### src/rtl/sine_table_loader_if.sv
// Byte stream and table RAM write port of the sine table loader.
// The loader takes the slave view; the host/RAM side takes the master view.
interface sine_table_loader_if #(
  parameter int ADDRESS_WIDTH = 14,
  parameter int DATA_WIDTH    = 15
);
  logic                     i_ByteValid;
  logic [7:0]               i_Byte;
  logic                     o_ByteReady;
  logic                     o_WriteEnable;
  logic [ADDRESS_WIDTH-1:0] o_WriteAddress;
  logic [DATA_WIDTH-1:0]    o_WriteData;

  modport master (
    output i_ByteValid,
    output i_Byte,
    input  o_ByteReady,
    input  o_WriteEnable,
    input  o_WriteAddress,
    input  o_WriteData
  );

  modport slave (
    input  i_ByteValid,
    input  i_Byte,
    output o_ByteReady,
    output o_WriteEnable,
    output o_WriteAddress,
    output o_WriteData
  );
endinterface

### src/rtl/sine_table_loader.sv
// Boot-time loader for the quarter-wave sine table RAM.
// Optional trailing checksum check: define SINE_LOADER_CHECKSUM_EN.
module sine_table_loader #(
  parameter int ADDRESS_WIDTH = 14,
  parameter int DATA_WIDTH    = 15
) (
  input  logic i_Clock,
  input  logic i_Reset_n,
  input  logic i_Start,
  sine_table_loader_if.slave bus,
  output logic o_Busy,
  output logic o_Done,
  output logic o_Error
);

  typedef enum logic [2:0] {
    S_IDLE,
    S_RECV_LO,
    S_RECV_HI,
    S_WRITE,
    S_DONE
`ifdef SINE_LOADER_CHECKSUM_EN
    , S_RECV_CK_LO,
    S_RECV_CK_HI
`endif
  } state_e;

  // High-byte bits that do not fit in the sample word.
  localparam logic [7:0] HI_MASK = 8'hFF << (DATA_WIDTH - 8);

  state_e                   state_q, state_d;
  logic [ADDRESS_WIDTH-1:0] addr_q, addr_d;
  logic [7:0]               lo_q, lo_d;
  logic [ADDRESS_WIDTH-1:0] wr_addr_q, wr_addr_d;
  logic [DATA_WIDTH-1:0]    wr_data_q, wr_data_d;
  logic                     err_q, err_d;
`ifdef SINE_LOADER_CHECKSUM_EN
  logic [15:0]              sum_q, sum_d;
  logic [7:0]               ck_lo_q, ck_lo_d;
`endif

  logic                  accept;
  logic [DATA_WIDTH-1:0] word;
  logic                  addr_max;

  assign accept   = bus.i_ByteValid && bus.o_ByteReady;
  assign word     = {bus.i_Byte[DATA_WIDTH-9:0], lo_q};
  assign addr_max = (addr_q == {ADDRESS_WIDTH{1'b1}});

  always_ff @(posedge i_Clock or negedge i_Reset_n) begin
    if (!i_Reset_n) begin
      state_q   <= S_IDLE;
      addr_q    <= '0;
      lo_q      <= '0;
      wr_addr_q <= '0;
      wr_data_q <= '0;
      err_q     <= 1'b0;
`ifdef SINE_LOADER_CHECKSUM_EN
      sum_q     <= '0;
      ck_lo_q   <= '0;
`endif
    end else begin
      state_q   <= state_d;
      addr_q    <= addr_d;
      lo_q      <= lo_d;
      wr_addr_q <= wr_addr_d;
      wr_data_q <= wr_data_d;
      err_q     <= err_d;
`ifdef SINE_LOADER_CHECKSUM_EN
      sum_q     <= sum_d;
      ck_lo_q   <= ck_lo_d;
`endif
    end
  end

  always_comb begin
    state_d   = state_q;
    addr_d    = addr_q;
    lo_d      = lo_q;
    wr_addr_d = wr_addr_q;
    wr_data_d = wr_data_q;
    err_d     = err_q;
`ifdef SINE_LOADER_CHECKSUM_EN
    sum_d     = sum_q;
    ck_lo_d   = ck_lo_q;
`endif
    unique case (state_q)
      S_IDLE, S_DONE: begin
        if (i_Start) begin
          state_d = S_RECV_LO;
          addr_d  = '0;
          err_d   = 1'b0;
`ifdef SINE_LOADER_CHECKSUM_EN
          sum_d   = '0;
`endif
        end
      end
      S_RECV_LO: begin
        if (accept) begin
          lo_d    = bus.i_Byte;
          state_d = S_RECV_HI;
        end
      end
      S_RECV_HI: begin
        if (accept) begin
          wr_addr_d = addr_q;
          wr_data_d = word;
          if (|(bus.i_Byte & HI_MASK)) err_d = 1'b1;
          state_d   = S_WRITE;
        end
      end
      S_WRITE: begin
        // Counter wraps to zero naturally after the last address.
        addr_d = addr_q + 1'b1;
`ifdef SINE_LOADER_CHECKSUM_EN
        sum_d   = sum_q + 16'(wr_data_q);
        state_d = addr_max ? S_RECV_CK_LO : S_RECV_LO;
`else
        state_d = addr_max ? S_DONE : S_RECV_LO;
`endif
      end
`ifdef SINE_LOADER_CHECKSUM_EN
      S_RECV_CK_LO: begin
        if (accept) begin
          ck_lo_d = bus.i_Byte;
          state_d = S_RECV_CK_HI;
        end
      end
      S_RECV_CK_HI: begin
        if (accept) begin
          if ({bus.i_Byte, ck_lo_q} != sum_q) err_d = 1'b1;
          state_d = S_DONE;
        end
      end
`endif
      default: state_d = S_IDLE;
    endcase
  end

  always_comb begin
    bus.o_ByteReady = 1'b0;
    o_Busy          = 1'b0;
    unique case (state_q)
      S_RECV_LO, S_RECV_HI: begin
        bus.o_ByteReady = 1'b1;
        o_Busy          = 1'b1;
      end
      S_WRITE: o_Busy = 1'b1;
`ifdef SINE_LOADER_CHECKSUM_EN
      S_RECV_CK_LO, S_RECV_CK_HI: begin
        bus.o_ByteReady = 1'b1;
        o_Busy          = 1'b1;
      end
`endif
      default: ;
    endcase
  end

  assign bus.o_WriteEnable  = (state_q == S_WRITE);
  assign bus.o_WriteAddress = wr_addr_q;
  assign bus.o_WriteData    = wr_data_q;
  assign o_Done             = (state_q == S_DONE);
  assign o_Error            = err_q;

endmodule

### src/flat_wrapper.sv
// flat-port wrapper written by rule: the top's interface ports become plain ports
module sine_table_loader_flat 
#(
  parameter int ADDRESS_WIDTH = 14,
  parameter int DATA_WIDTH    = 15
)
  (i_Clock, i_Reset_n, i_Start, o_Busy, o_Done, o_Error, bus_i_ByteValid, bus_i_Byte, bus_o_ByteReady, bus_o_WriteEnable, bus_o_WriteAddress, bus_o_WriteData);
  sine_table_loader_if #(.ADDRESS_WIDTH(ADDRESS_WIDTH), .DATA_WIDTH(DATA_WIDTH)) bus_i ();
  input  logic i_Clock;
  input  logic i_Reset_n;
  input  logic i_Start;
  output logic o_Busy;
  output logic o_Done;
  output logic o_Error;
  input wire logic [$bits(bus_i.i_ByteValid)-1:0] bus_i_ByteValid;
  input wire logic [$bits(bus_i.i_Byte)-1:0] bus_i_Byte;
  output wire logic [$bits(bus_i.o_ByteReady)-1:0] bus_o_ByteReady;
  output wire logic [$bits(bus_i.o_WriteEnable)-1:0] bus_o_WriteEnable;
  output wire logic [$bits(bus_i.o_WriteAddress)-1:0] bus_o_WriteAddress;
  output wire logic [$bits(bus_i.o_WriteData)-1:0] bus_o_WriteData;
  assign bus_i.i_ByteValid = bus_i_ByteValid;
  assign bus_i.i_Byte = bus_i_Byte;
  assign bus_o_ByteReady = bus_i.o_ByteReady;
  assign bus_o_WriteEnable = bus_i.o_WriteEnable;
  assign bus_o_WriteAddress = bus_i.o_WriteAddress;
  assign bus_o_WriteData = bus_i.o_WriteData;
  sine_table_loader #(.ADDRESS_WIDTH(ADDRESS_WIDTH), .DATA_WIDTH(DATA_WIDTH)) u_core (.i_Clock(i_Clock), .i_Reset_n(i_Reset_n), .i_Start(i_Start), .bus(bus_i), .o_Busy(o_Busy), .o_Done(o_Done), .o_Error(o_Error));
endmodule
### config.mk
export PLATFORM = ihp-sg13g2
export DESIGN_NAME = sine_table_loader_flat
export DESIGN_NICKNAME = d
export VERILOG_FILES = /design/src/rtl/sine_table_loader_if.sv /design/src/rtl/sine_table_loader.sv /design/src/flat_wrapper.sv
export SDC_FILE = /design/constraint.sdc
export NUM_CORES = 1
export LEC_CHECK = 0
export BUFFER_PORTS_ARGS = -buffer_cell sg13g2_buf_2
export CAP_MARGIN = 20
export CORE_UTILIZATION = 42
export DETAILED_ROUTE_END_ITERATION = 6
export PLACE_DENSITY = 0.65
export RECOVER_POWER = 100
export SETUP_SLACK_MARGIN = 0.15
export SYNTH_ARGS = -nofsm -noshare
export SYNTH_HDL_FRONTEND = slang
export SYNTH_SLANG_ARGS = --single-unit
### constraint.sdc
create_clock -name i_Clock -period 1.3 [get_ports i_Clock]
set_clock_uncertainty 0.2 [all_clocks]
set_input_delay 0.325 -clock i_Clock [delete_from_list [all_inputs] [get_ports i_Clock]]
set_output_delay 0.325 -clock i_Clock [all_outputs]
set_load 0.01 [all_outputs]
==> results of run 1 <==
## repair_timing
| item | in CTS | in global routing |
|---|---|---|
| hold buffers | 0 | 0 |
| gates resized for setup | 39 | 23 |
| cloned | 0 | 0 |
| setup endpoints to repair | 37 | 58 |
| pin swaps | 15 | 19 |
| setup buffers | 18 | 14 |
| endpoints found under the hold margin | 0 | 0 |
## power breakdown
| part | internal, mW | total (mW) | switching [mW] |
|---|---|---|---|
| Clock | 0.258 | 0.607 | 0.349 |
| Sequential | 3.07 | 3.26 | 0.189 |
| Combinational | 1.27 | 2.06 | 0.785 |
## registers in the layout (all words and copies together), names as in the netlist
signal / flops
u_core.addr_q: 14
u_core.bus.o_WriteAddress: 14
u_core.bus.o_WriteData: 15
u_core.lo_q: 8
u_core.o_Error: 1
u_core.state_q: 3
## layer usage
metal	track usage	wire length, um	part of all wire	up-vias
Metal5	0	0	0	-
Metal4	0	164	0.020	0
Metal3	0.0963	3460	0.43	32
Metal2	0.159	4450	0.55	874
Metal1	-	-	-	986
## worst paths after layout
path | slack (ps) | end
max | -30 | o_Done
min reg2reg | 110 | u_core.o_Error
min in group asynchronous | 180 | u_core.bus.o_WriteAddress[8]
max reg2reg | 10 | u_core.addr_q[1]
max in group asynchronous | 230 | u_core.state_q[1]
min | 90 | u_core.bus.o_WriteData[10]
## logic make-up after synthesis
kind of cell	Yosys count	synth area share
XOR/XNOR	1	0.00335
AO/OA/AOI/OAI	30	0.0678
buffers and inverters	15	0.0285
AND/OR/NAND/NOR	56	0.119
multiplexers	38	0.160
flip-flops	55	0.622
## stage by stage
stage | total power [mW] | hold WS [ps] | instances
after floorplan | 4.05 | 86.5 | 195
after detailed placement | 4.74 | 98.2 | 277
final | 5.92 | 86.8 | 319
after CTS | 5.68 | 78.4 | 305
after global routing | 6.21 | 55.2 | 319
after global placement | 4.71 | 93.9 | 275
## cell usage in the layout, fill, tap and decap left out
master / count
o21ai_1: 13
nand3b_1: 4
xnor2_1: 1
or2_2: 1
nand2_1: 5
dfrbpq_2: 5
nor2_2: 6
nand2b_1: 3
buf_8: 19
nor2b_1: 2
a21oi_1: 4
nand4_1: 3
dfrbpq_1: 50
or3_1: 1
and3_1: 1
and4_2: 1
buf_1: 45
nor2_1: 9
nand2_2: 3
mux2_1: 37
nand3_1: 11
buf_2: 55
nor3_2: 2
a21oi_2: 4
mux2_2: 1
and2_1: 1
nor2b_2: 1
a22oi_1: 6
buf_4: 9
inv_2: 1
inv_1: 6
nor4_1: 1
buf_16: 4
nor4_2: 1
a21o_1: 3
## critical path, stage by stage, from the launching register on
cell and delay (ps):
dfrbpq_2 200, buf_2 80, nor2_2 90, and2_1 110, buf_2 90
## area by class of cell
class | instances | area share
Clock buffer | 9 | 0.0221
Clock inverter | 1 | 0.000920
Inverter | 6 | 0.00582
Multi-Input combinational cell | 125 | 0.269
Sequential cell | 55 | 0.457
Timing Repair Buffer | 123 | 0.246
## synthesized netlist by cell type, drive strengths merged
| master | count |
|---|---|
| a21o | 3 |
| a21oi | 8 |
| a22oi | 6 |
| and2 | 1 |
| and3 | 1 |
| and4 | 1 |
| buf | 9 |
| dfrbpq | 55 |
| inv | 6 |
| mux2 | 38 |
| nand2 | 8 |
| nand2b | 3 |
| nand3 | 11 |
| nand3b | 4 |
| nand4 | 3 |
| nor2 | 15 |
| nor2b | 3 |
| nor3 | 2 |
| nor4 | 2 |
| o21ai | 13 |
| or2 | 1 |
| or3 | 1 |
| xnor2 | 1 |
==> impl_metrics.tcl, run 1 <==
set metrics [dict create \
    outcome "complete, but fails checks" \
    violations "setup timing" \
    crit_path_start_kind "register" \
    drv_fanout 0 \
    synthCells 195 \
    fin_area_sq_um 5920 \
    final_core_util 0.595 \
    cts_sinks 55 \
    hold_start "bus_i_Byte[2]" \
    wl_per_cell_um 25.3 \
    tns_ps -33.6 \
    overflow 0 \
    preCtsSetupSlack_ps -29.3 \
    nFillCells 511 \
    ys_ff_latch 55 \
    drive_gt1_frac 0.354 \
    worst-setup-path-type "reg2out" \
    hp-class "in2reg" \
    reg2reg_from "u_core.state_q[0]" \
    cts_buffers 9 \
    slew_headroom 0.913 \
    tap_cells 0 \
    multi_input_area_sq_um 1590 \
    synth_top_cell_by_area "dfrbpq_1" \
    setup_viol 2 \
    port_buffers 45 \
    clkTransAtPathRegs_ps 50 \
    period_share 1.02 \
    ant_nets 0 \
    ys_top_cells_by_area "dfrbpq_1 62%, mux2_1 15%, o21ai_1 2.7%, nor2_1 2.5%, nand3_1 2.3%" \
    synth_cell_types 27 \
    post-route-min-period_ps 1330 \
    start_util 0.435 \
    p_per_area_nw_per_um2 1000 \
    timing.final.ws_setup_ps -26.7 \
    startpoint "u_core.state_q[1]" \
    die_w_um 137 \
    critPathMaxFanout 4 \
    r2r_cells 8 \
    num_vias 1892 \
    hold_viol 0 \
    cts_buffer_depth 2 \
    dieArea_sq_um 18700 \
    std_cell_rows 26 \
    grt_pass1_wl_mm 12.5 \
    rsz0062_at_grt "true" \
    worstPathArrival_ps 800 \
    syn-cell-area_sq_um 4330 \
    synth_nets 207 \
    firstDrtPassIters 4 \
    drc 0 \
    wl_mm 8.08 \
    endpoint_kind "primary output" \
    post-dp-hpwl_mm 5.46 \
    netlist.area_leader.share 0.622 \
    coreArea_sq_um 9950 \
    final_max_slew_viol_count 0 \
    ys_warn_count 1 \
    yosysSeqAreaShare 0.622 \
    grt_max_degree 9 \
    antenna_found_initial 0 \
    area_growth_pct 36.6 \
    num-nets-final 332 \
    h-tree-depth 3 \
    cap_violations 0 \
    pin_count 46 \
    max_freq_ghz 0.754 \
    avgSynthCellArea_sq_um 22.2 \
    critPathRequiredTime_ps 770 \
    gp_congestion 0.463 \
    postPlaceCellArea_sq_um 5160 \
    grt_pass1_vias 1978 \
    grt_usage 0.0620 \
    ir_worst_vdd_mv 8.15 \
    cts_tree "built" \
    antenna_cells 0 \
    worstMarginPinSlew_ps 217 \
    root_buffer "buf_4" \
    viasPerCell 5.93 \
    ff_latch_area_sq_um 2700 \
    drt-initial-drc-count 108 \
    hold_depth 2 \
    p_leak_nw 298 \
    fp.dieH_um 137 \
    clk_latency_ps 240 \
]
Note: power is estimated with default switching activity, not from simulation.
==> run 2: changes to the inputs <==
CTS_BUF_LIST = sg13g2_buf_8   (was unset)
RECOVER_POWER = unset   (was 100)
==> run 2 against run 1 <==
  * The flow now finishes without violations
  * Hold slack improved by 18 ps
  * First-iteration DRC count fell by 54%
  * Critical path depth did not move
  * Sequential power barely moved
  * Utilization fell by 0.31 points
  * Design area fell by 0.52%
  * Critical path type unchanged
==> impl_metrics.tcl, run 2 (same netlist as run 1, synthesis figures left out) <==
set metrics [dict create \
    post-route-min-period_ps 1280 \
    reg2reg_from "u_core.addr_q[2]" \
    die_w_um 137 \
    firstDrtPassIters 4 \
    crit_path_frequent_cell "buf_8" \
    p_leak_nw 299 \
    largest_reg_flops 15 \
    coreArea_sq_um 9950 \
    worstMarginPinSlew_ps 217 \
    antenna_found_initial 0 \
    num-nets-final 330 \
    slew_headroom 0.913 \
    rrSetupSlack_ps 50 \
    grt_usage 0.0598 \
    outcome "finished clean" \
    p_per_area_nw_per_um2 1030 \
    p_comb_frac 0.311 \
    final_max_slew_viol_count 0 \
    hold_start "u_core.o_Error" \
    area_growth_pct 35.9 \
    cap_violations 0 \
    mostFrequentLayoutCells "53 x buf_2, 50 x dfrbpq_1, 45 x buf_1, 37 x mux2_1, 30 x buf_8" \
    hold_depth 2 \
    cts_sinks 55 \
    p_total_mw 6.05 \
    period_share 0.984 \
    worst_path_max_delay_cell "dfrbpq_2" \
    critPathRequiredTime_ps 770 \
    fp.dieH_um 137 \
    nFillCells 518 \
    timing.final.ws_setup_ps 20.2 \
    p_sw_mw 1.33 \
    seqPwrFrac 0.541 \
    critical_path_buf_inv_count 2 \
    port_buffers 45 \
    drive_gt1_frac 0.331 \
    drv_fanout 0 \
    endpoint_kind "primary output" \
    start_util 0.435 \
    final_common_cell "buf_2" \
    post-dp-hpwl_mm 5.46 \
    num_vias 1864 \
    ir_worst_vdd_mv 22.7 \
    grt_pass1_vias 2005 \
    drt-initial-drc-count 50 \
    preCtsSetupSlack_ps -29.3 \
    h-tree-depth 3 \
    min_to "u_core.o_Error" \
    wl_per_cell_um 25.4 \
    crit_chain "buf_8, xnor2_1, nor2_2, buf_8" \
    worst-setup-path-type "reg2out" \
    slowest_delay_ps 200 \
    intPower_mw 4.73 \
    clkPwrFrac 0.148 \
    std_cell_rows 26 \
    p_sw_frac 0.219 \
    drc 0 \
    tap_cells 0 \
    setup_viol 0 \
    max_freq_ghz 0.781 \
    crit_path_start_kind "register" \
    root_buffer "buf_8" \
    critPathMaxFanout 4 \
    crit_cells 4 \
    cts_buffer_depth 2 \
    final_core_util 0.592 \
    final_cells 317 \
    worstPathArrival_ps 750 \
    antenna_cells 0 \
    path_delay_family "flip-flops" \
    clkTransAtPathRegs_ps 30 \
    grt_pass1_wl_mm 12.3 \
    dpl.cell_count 277 \
    multi_input_area_sq_um 1570 \
    gp_congestion 0.463 \
    viasPerCell 5.88 \
    clk_latency_ps 180 \
    hold_viol 0 \
    overflow 0 \
    ant_nets 0 \
    r2r_cells 5 \
    wl_mm 8.04 \
    ff_latch_area_sq_um 2700 \
    hp-class "reg2reg" \
    grt_max_degree 9 \
    cts_buffers 9 \
    pin_count 46 \
    r2r_end "u_core.state_q[0]" \
    cts_tree "built" \
    dieArea_sq_um 18700 \
    rsz0062_at_grt "true" \
]
## run 2: changes by cell type in the layout (fill, tap and decap cells not counted), sizes merged
cell	delta
buf	-2
## run 2: area by class of cell
type                            instances  share of cell area
Clock buffer                            9              0.0361
Timing Repair Buffer                  121               0.231
Inverter                                6             0.00586
Clock inverter                          1            0.000924
Multi-Input combinational cell        125               0.267
Sequential cell                        55               0.459
## run 2: worst max path at each step
stage	slack, ps	endpoint	startpoint
floorplan	110	u_core.state_q[2]	u_core.addr_q[0]
global placement	10	u_core.bus.o_WriteAddress[12]	bus_i_ByteValid
detailed placement	-30	u_core.addr_q[12]	u_core.state_q[0]
CTS	60	bus_o_ByteReady	u_core.state_q[0]
global route	-20	u_core.state_q[0]	u_core.addr_q[2]
finish	20	bus_o_ByteReady	u_core.state_q[1]
## run 2: worst min-delay path, stage by stage, from the launching register on
cell      delay (ps)
dfrbpq_1         180
a22oi_1           60
inv_1             40
## run 2: layer usage
metal,GRT usage,vias to the layer above,wire length (um),part of all wire
Metal3,0.0963,22,3460,0.43
Metal4,0,0,107,0.013
Metal2,0.149,858,4470,0.56
Metal5,0,-,0,0
Metal1,-,984,-,-
## run 2: what timing repair did
action | 4_1_cts | 5_1_grt
setup endpoints to repair | 36 | 58
setup buffers | 21 | 9
gates resized for setup | 25 | 18
pin swaps | 9 | 11
hold buffers | 0 | 0
## run 2: power by group through the flow
stage	Clock, mW	Sequential [mW]	Combinational [mW]
after floorplan	0	3.32	0.738
after global placement	0	3.29	1.42
after detailed placement	0	3.30	1.45
after CTS	0.924	3.28	1.63
after global routing	0.973	3.33	2.03
final	0.896	3.27	1.88
## run 2: per-stage QoR
| stage | cell area [sq um] | TNS, ps | hold slack, ps |
|---|---|---|---|
| after floorplan | 4350 | 0 | 86.5 |
| after global placement | 5140 | 0 | 93.9 |
| after detailed placement | 5160 | -175 | 98.2 |
| after CTS | 5670 | 0 | 106 |
| after global routing | 5890 | -42.5 | 128 |
| final | 5890 | 0 | 105 |
==> run 3: changes to the inputs <==
==> constraint.sdc (replaced) <==
create_clock -name i_Clock -period 1.3 [get_ports i_Clock]
set_clock_uncertainty 0.2 [all_clocks]
set_input_delay 0.39 -clock i_Clock [delete_from_list [all_inputs] [get_ports i_Clock]]
set_output_delay 0.39 -clock i_Clock [all_outputs]
set_load 0.01 [all_outputs]
==> run 3 against run 2 <==
  * The run now ends with setup timing unresolved
  * Register-to-register slack got worse by 80 ps
  * Hold slack improved by 1.5 ps
  * Final cell count fell by 2.2%
  * Sequential power barely moved
  * Utilization rose by 0.57 points
  * Non-clock buffer count fell by 7
  * Maximum frequency fell by 4.0%
  * Clock-buffer cell count did not move
  * Clock power fell by 0.7%
  * Via count fell by 4.5%
  * Highest routed layer unchanged
==> impl_metrics.tcl, run 3 (same netlist as run 1, synthesis figures left out) <==
set metrics [dict create \
    outcome "complete, but fails checks" \
    violations "setup timing" \
    grt_pass1_vias 1828 \
    hold_start "u_core.o_Error" \
    slew_headroom 0.906 \
    ir_worst_vdd_mv 7.19 \
    firstDrtPassIters 4 \
    tap_cells 0 \
    final_common_cell "buf_2" \
    hold_viol 0 \
    clkPwrFrac 0.149 \
    clk_latency_ps 170 \
    rsz0062_at_grt "true" \
    p_sw_frac 0.216 \
    die_w_um 137 \
    final_core_util 0.597 \
    mostFrequentLayoutCells "59 x buf_2, 50 x dfrbpq_1, 37 x mux2_1, 33 x buf_1, 25 x buf_8" \
    setup_viol 23 \
    post-route-min-period_ps 1330 \
    wl_mm 7.49 \
    viasPerCell 5.74 \
    clkTransAtPathRegs_ps 30 \
    p_leak_nw 304 \
    cts_tree "built" \
    final_max_slew_viol_count 0 \
    rrSetupSlack_ps -30 \
    pin_count 46 \
    root_buffer "buf_8" \
    hp-class "reg2reg" \
    seqPwrFrac 0.549 \
    area_growth_pct 37.2 \
    cts_buffer_depth 2 \
    h-tree-depth 3 \
    reg2reg_from "u_core.state_q[1]" \
    fp.dieH_um 137 \
    holdBufCountCts 0 \
    tns_ps -472 \
    antenna_cells 0 \
    drc 0 \
    dpl.cell_count 275 \
    port_buffers 45 \
    largest_reg_flops 15 \
    hold_depth 2 \
    worst-setup-path-type "reg2reg" \
    worstPathArrival_ps 1190 \
    p_comb_frac 0.302 \
    min_to "u_core.o_Error" \
    crit_path_start_kind "register" \
    grt_usage 0.0558 \
    r2r_end "u_core.bus.o_WriteData[11]" \
    grt_pass1_wl_mm 11.5 \
    p_sw_mw 1.29 \
    hold_slack_ps 106 \
    coreArea_sq_um 9950 \
    drv_fanout 0 \
    period_share 1.03 \
    r2r_cells 6 \
    endpoint_kind "register" \
    timing.final.ws_setup_ps -33.2 \
    final_cells 310 \
    p_per_area_nw_per_um2 1010 \
    num_vias 1780 \
    post-dp-hpwl_mm 5.36 \
    wl_per_cell_um 24.2 \
    ant_nets 0 \
    start_util 0.435 \
    drt-initial-drc-count 102 \
    critPathRequiredTime_ps 1150 \
    cts_sinks 55 \
    antenna_found_initial 0 \
    cts_buffers 9 \
    cap_violations 0 \
    grt_max_degree 9 \
    worstMarginPinSlew_ps 236 \
    num-nets-final 323 \
    max_freq_ghz 0.750 \
    dieArea_sq_um 18700 \
    std_cell_rows 26 \
    preCtsSetupSlack_ps -63.3 \
    intPower_mw 4.70 \
    overflow 0 \
    critPathMaxFanout 5 \
    drive_gt1_frac 0.371 \
    gp_congestion 0.469 \
]
run 3: critical path: stages, from the launching register on:
cell      delay (ps)
dfrbpq_2         220
buf_2            100
nand3b_1         150
nor2_2           180
buf_8            130
buf_2             80
mux2_1           150
run 3: per-stage QoR:
step | cell area [sq um] | power, mW
finish | 5940 | 5.99
CTS | 5570 | 5.73
detailed placement | 5120 | 4.68
floorplan | 4380 | 4.07
global placement | 5120 | 4.65
global route | 5940 | 6.28
run 3: timing repair:
action | 4_1_cts | 5_1_grt
setup endpoints to repair | 43 | 50
resized for setup | 16 | 38
setup buffers | 15 | 10
endpoints found under the hold margin | 0 | 0
pin swaps | 2 | 25
run 3: area by class of cell:
cell class	instances	area [sq um]
Timing Repair Buffer	114	1390
Clock buffer	9	212
Inverter	6	34.5
Clock inverter	1	5.44
Sequential cell	55	2700
Fill cell	494	4010
Multi-Input combinational cell	125	1590
run 3: worst max-delay path by stage:
stage	startpoint	endpoint	slack [ps]	cells after the start
after global placement	bus_i_ByteValid	u_core.bus.o_WriteData[2]	-30	6
final	u_core.state_q[1]	u_core.bus.o_WriteData[11]	-30	6
after detailed placement	bus_i_ByteValid	u_core.bus.o_WriteData[11]	-60	6
after floorplan	bus_i_ByteValid	u_core.bus.o_WriteAddress[0]	70	4
after CTS	u_core.state_q[1]	bus_o_WriteEnable	1	3
after global routing	u_core.state_q[1]	u_core.bus.o_WriteData[8]	-80	6
run 3: metal layers:
| layer | vias to the layer above | wire, um | part of all wire | GRT usage |
|---|---|---|---|---|
| Metal1 | 972 | - | - | - |
| Metal2 | 770 | 3990 | 0.53 | 0.137 |
| Metal3 | 38 | 3360 | 0.45 | 0.0915 |
| Metal4 | 0 | 144 | 0.019 | 0 |
| Metal5 | - | 0 | 0 | 0 |
run 3: power groups by stage:
stage	Sequential [mW]	Clock (mW)	Combinational, mW
final	3.29	0.890	1.81
after global routing	3.34	0.975	1.96
after CTS	3.29	0.914	1.53
after detailed placement	3.30	0	1.38
after global placement	3.29	0	1.35
after floorplan	3.32	0	0.753
